<file path="src/rtl/bnbp_pkg.sv">
// bnbp_pkg: shared state type, order encodings and frame-length helper for bit_pair_serializer.
package bnbp_pkg;

    typedef enum logic {IDLE = 1'b0, SHIFT = 1'b1} state_t;

    localparam logic ORDER_MSB_FIRST = 1'b0;
    localparam logic ORDER_LSB_FIRST = 1'b1;

    function automatic int frame_len(input int width, input bit parity);
        return parity ? width + 1 : width;
    endfunction

endpackage

</file>
<file path="src/rtl/bnbp_bit_reverse.sv">
// bnbp_bit_reverse: combinational WIDTH-bit reverser used when loading an LSB-first word.
module bnbp_bit_reverse #(
    parameter int WIDTH = 2
) (
    input  logic [WIDTH-1:0] d_i,
    output logic [WIDTH-1:0] q_o
);

    for (genvar i = 0; i < WIDTH; i++) begin : g_rev
        assign q_o[i] = d_i[WIDTH-1-i];
    end

endmodule

</file>
<file path="src/rtl/bit_pair_serializer.sv">
// bit_pair_serializer: valid/ready word in, one bit per clock out, MSB- or LSB-first per word.
// Define BNBP_PARITY_EN to append an even-parity bit to every frame.
module bit_pair_serializer
    import bnbp_pkg::*;
#(
    parameter int WIDTH = 2,
    parameter int CNT_W = $clog2(WIDTH + 1)
) (
    input  logic             clk,
    input  logic             reset,
    input  logic             in_valid,
    input  logic [WIDTH-1:0] in_data,
    input  logic             order,
    output logic             in_ready,
    output logic             out_bit,
    output logic             out_valid,
    output logic             out_last,
    output logic             busy
);

`ifdef BNBP_PARITY_EN
    localparam bit PAR_EN = 1'b1;
`else
    localparam bit PAR_EN = 1'b0;
`endif
    localparam int FL = frame_len(WIDTH, PAR_EN);
    localparam logic [CNT_W-1:0] LAST_CNT = CNT_W'(FL - 1);

    state_t           state_q, state_d;
    logic [CNT_W-1:0] cnt_q, cnt_d;
    logic [FL-1:0]    sr_q, sr_d, load;
    logic             last_q, last_d;
    logic [WIDTH-1:0] rev, ordered;
    logic             at_last, accept;

    bnbp_bit_reverse #(.WIDTH(WIDTH)) u_rev (.d_i(in_data), .q_o(rev));

    assign ordered = (order == ORDER_LSB_FIRST) ? rev : in_data;

    // The frame head sits at the MSB of the shift register; parity trails the data.
`ifdef BNBP_PARITY_EN
    assign load = {ordered, ^in_data};
`else
    assign load = ordered;
`endif

    assign at_last  = (state_q == SHIFT) && (cnt_q == LAST_CNT);
    assign in_ready = !reset && ((state_q == IDLE) || at_last);
    assign accept   = in_ready && in_valid;

    always_comb begin
        state_d = accept ? SHIFT : at_last ? IDLE : state_q;
        cnt_d   = accept ? '0 : (state_q == SHIFT && !at_last) ? cnt_q + 1'b1 : cnt_q;
        sr_d    = accept ? load : (state_d == SHIFT) ? {sr_q[FL-2:0], 1'b0} : '0;
        last_d  = (state_d == SHIFT) && (cnt_d == LAST_CNT);
    end

    always_ff @(posedge clk) begin
        if (reset) begin
            state_q <= IDLE;
            cnt_q   <= '0;
            sr_q    <= '0;
            last_q  <= 1'b0;
        end else begin
            state_q <= state_d;
            cnt_q   <= cnt_d;
            sr_q    <= sr_d;
            last_q  <= last_d;
        end
    end

    assign out_bit   = sr_q[FL-1];
    assign out_valid = (state_q == SHIFT);
    assign busy      = (state_q == SHIFT);
    assign out_last  = last_q;

endmodule

</file>
<file path="config.mk">
export PLATFORM = asap7
export DESIGN_NAME = bit_pair_serializer
export DESIGN_NICKNAME = d
export VERILOG_FILES = /design/src/rtl/bnbp_pkg.sv /design/src/rtl/bnbp_bit_reverse.sv /design/src/rtl/bit_pair_serializer.sv
export SDC_FILE = /design/constraint.sdc
export NUM_CORES = 1
export LEC_CHECK = 0
export BUFFER_PORTS_ARGS = -buffer_cell BUFx4_ASAP7_75t_R
export CAP_MARGIN = 20
export CORE_AREA = 1.2 1.2 5.3 5.5
export CORNER = BC
export CTS_CLUSTER_DIAMETER = 30
export DETAILED_ROUTE_END_ITERATION = 16
export DIE_AREA = 0 0 6.5 6.7
export PLACE_DENSITY = 0.57
export SLEW_MARGIN = 15
export SYNTH_ARGS = -nofsm -noshare
export SYNTH_HDL_FRONTEND = slang
export SYNTH_HIERARCHICAL = 1
export SYNTH_MINIMUM_KEEP_SIZE = 0
export SYNTH_SLANG_ARGS = --single-unit
export TNS_END_PERCENT = 100
</file>
<file path="constraint.sdc">
# times in ps, capacitances in fF
create_clock -name clk -period 120 [get_ports clk]
set_clock_uncertainty 5 [all_clocks]
set_input_delay 18 -clock clk [delete_from_list [all_inputs] [get_ports clk]]
set_output_delay 18 -clock clk [all_outputs]
set_load 2 [all_outputs]
</file>
==> out/results.ini <==
[worst_setup_path]
cp-start-kind = flop
max_stage_delay_ps = 38
cp_max_fo = 2
path_cells = INVx1, AO21x2, AND2x4, BUFx6f
cpMaxStageDelayCell = DFFHQNx1
cp-end-kind = primary output
critPathArrivalTime_ps = 117
critical_path_buf_inv_count = 2
cp.required_ps = 97
critPathKind = reg -> out
path_delay_family = flip-flops

[synthesis]
syn_area_um2 = 4.287
ys_seq_area_frac = 0.4082
ys_warn_count = 33
postSynthAreaPerCell_um2 = 0.1225
synth_cell_type_count = 13
synth-seq-cells = 6
synthCells = 35
synth_nets = 41

[global_routing]
grt-ovfl-total = 0
grt_max_degree = 7
grt_usage = 0.02390
grt_pass1_wl_um = 124
grt_pass1_vias = 333

[power_and_ir_drop]
p_leak_nw = 4.449
total_power_mw = 0.1920
peakVddDrop_mv = 7.715
p_per_area_nw_per_um2 = 27550

[route]
wl_per_cell_um = 0.8537
wirelength_um = 70
postRouteAntennaNets = 0
dr_total_vias = 318
drt_pre_antenna_iters = 2
drc = 0
vias_per_cell = 3.878
drt_iter0_markers = 1

[die]
die_h_um = 6.700
start_util = 0.2614
die-area_um2 = 43.55
ios = 11
die_w_um = 6.500
num_rows = 15
coreArea_um2 = 16.40

[sta]
period_share = 1.167
hold_viol = 0
fmax_mhz = 7143
min_period_ps = 140.0
setup_slack_ps = -20.00
tightestPinTransition_ps = 29.80
rsz0062_at_grt = yes
setup_violations = 3
max_slew_margin = 0.9069
maxSlewViolCount = 0

[clocking]
numCtsBuffers = 3
clockRootBuffer = BUFx2
htree_levels = 1
clk_pin_slew_ps = 9
cts_tree = built
cts_max_path_buffers = 2
insertion_delay_ps = 26
numClockSinks = 6

[cells_and_area]
area_delta_synth_final_pct = 62.57
drive_gt1_frac = 0.6731
fin_nets = 60
antenna_cells = 0
fin_util = 0.4249

[place]
io_buffers = 10
post-dp-hpwl_um = 61.30
preCtsSetupSlack_ps = -2.446
gp_congestion = 0.4484

[outcome]
violations = negative setup slack
status = finished with violations

[job]
maxCapViolCount = 0

[hold_path]
worstHoldPathType = in -> reg

through the flow:
step / cell area (µm²) / hold slack, ps / cells / setup TNS (ps)
finish: 6.969 / 5.966 / 82 / -31.99
global route: 6.969 / 5.493 / 82 / -46.25
CTS: 6.969 / 4.521 / 82 / -35.07
detailed placement: 6.313 / 26.20 / 76 / -2.446
global placement: 6.313 / 25.78 / 76 / -3.687
floorplan: 4.287 / 7.734 / 35 / 0
cell usage in the layout, fill, tap and decap left out:
cell      count
AOI21x1       1
OA21x2        1
AO31x2        1
INVx1         7
INVx4         1
AO21x1        2
BUFx2         4
AND2x4        1
BUFx6f        3
NOR2x1        1
OA211x2       3
AO21x2        1
BUFx4         7
BUFx3         6
DFFHQNx1      6
AND4x2        2
AND2x2        5
final timing paths:
kind                                from       end  slack [ps]  cells after the start
worst min-delay path            in_valid   sr_q[0]           6                      2
worst min register to register  cnt_q[0]  out_last          45                      2
worst max-delay path            cnt_q[0]  in_ready         -20                      4
worst max register to register  cnt_q[0]   sr_q[1]           1                      5
registers in the layout, indices dropped and copies added, names as in the netlist:
| name | flops |
|---|---|
| busy | 1 |
| out_last | 1 |
| cnt_q | 2 |
| sr_q | 2 |
per-layer routing:
metal  track usage  wire length, µm  vias up  share of wire
M1               -                -      145              -
M4         0.01843                6        5          0.086
M7               0                0        -              0
M2         0.04170               28      152           0.40
M3         0.04268               31       16           0.44
M6               0                0        0              0
M5         0.01646                4        0          0.057
cell type report:
cell class	instances	area, µm²
Fill cell	84	9.433
Multi-Input combinational cell	18	1.983
Sequential cell	6	1.750
Timing Repair Buffer	17	1.750
Tap cell	30	0.8748
Inverter	8	0.3937
Clock buffer	3	0.2187
cell usage after synthesis, drive strengths merged:
cell / instances / area, µm²
AOI21: 1 / 0.1166
AND2: 6 / 0.5249
AO31: 1 / 0.2333
BUF: 3 / 0.2187
INV: 8 / 0.3937
AND4: 2 / 0.2333
OA21: 1 / 0.1021
NOR2: 1 / 0.08748
OA211: 3 / 0.3499
DFFHQN: 6 / 1.750
AO21: 3 / 0.2770
cells by family (layout without fill, tap and decap cells):
family,Yosys count,count (layout),share of synthesized area
compound gates,9,9,0.2517
buf+inv,11,28,0.1429
flops,6,6,0.4082
simple gates,9,9,0.1973
repair_timing:
| item | CTS | global route |
|---|---|---|
| endpoints found under the setup margin | 3 | 5 |
| cloned | 0 | 0 |
| hold buffers | 1 | 0 |
| hold endpoints to repair | 1 | 0 |
| setup buffers | 2 | 0 |
| pin swaps | 1 | 2 |
| resized for setup | 7 | 0 |
power by group:
part           switching (mW)  total (mW)  internal, mW
combinational          0.0190      0.0510        0.0320
sequential            0.00158      0.0819        0.0803
clock                  0.0260      0.0591        0.0331
(Power assumes the default switching activity.)
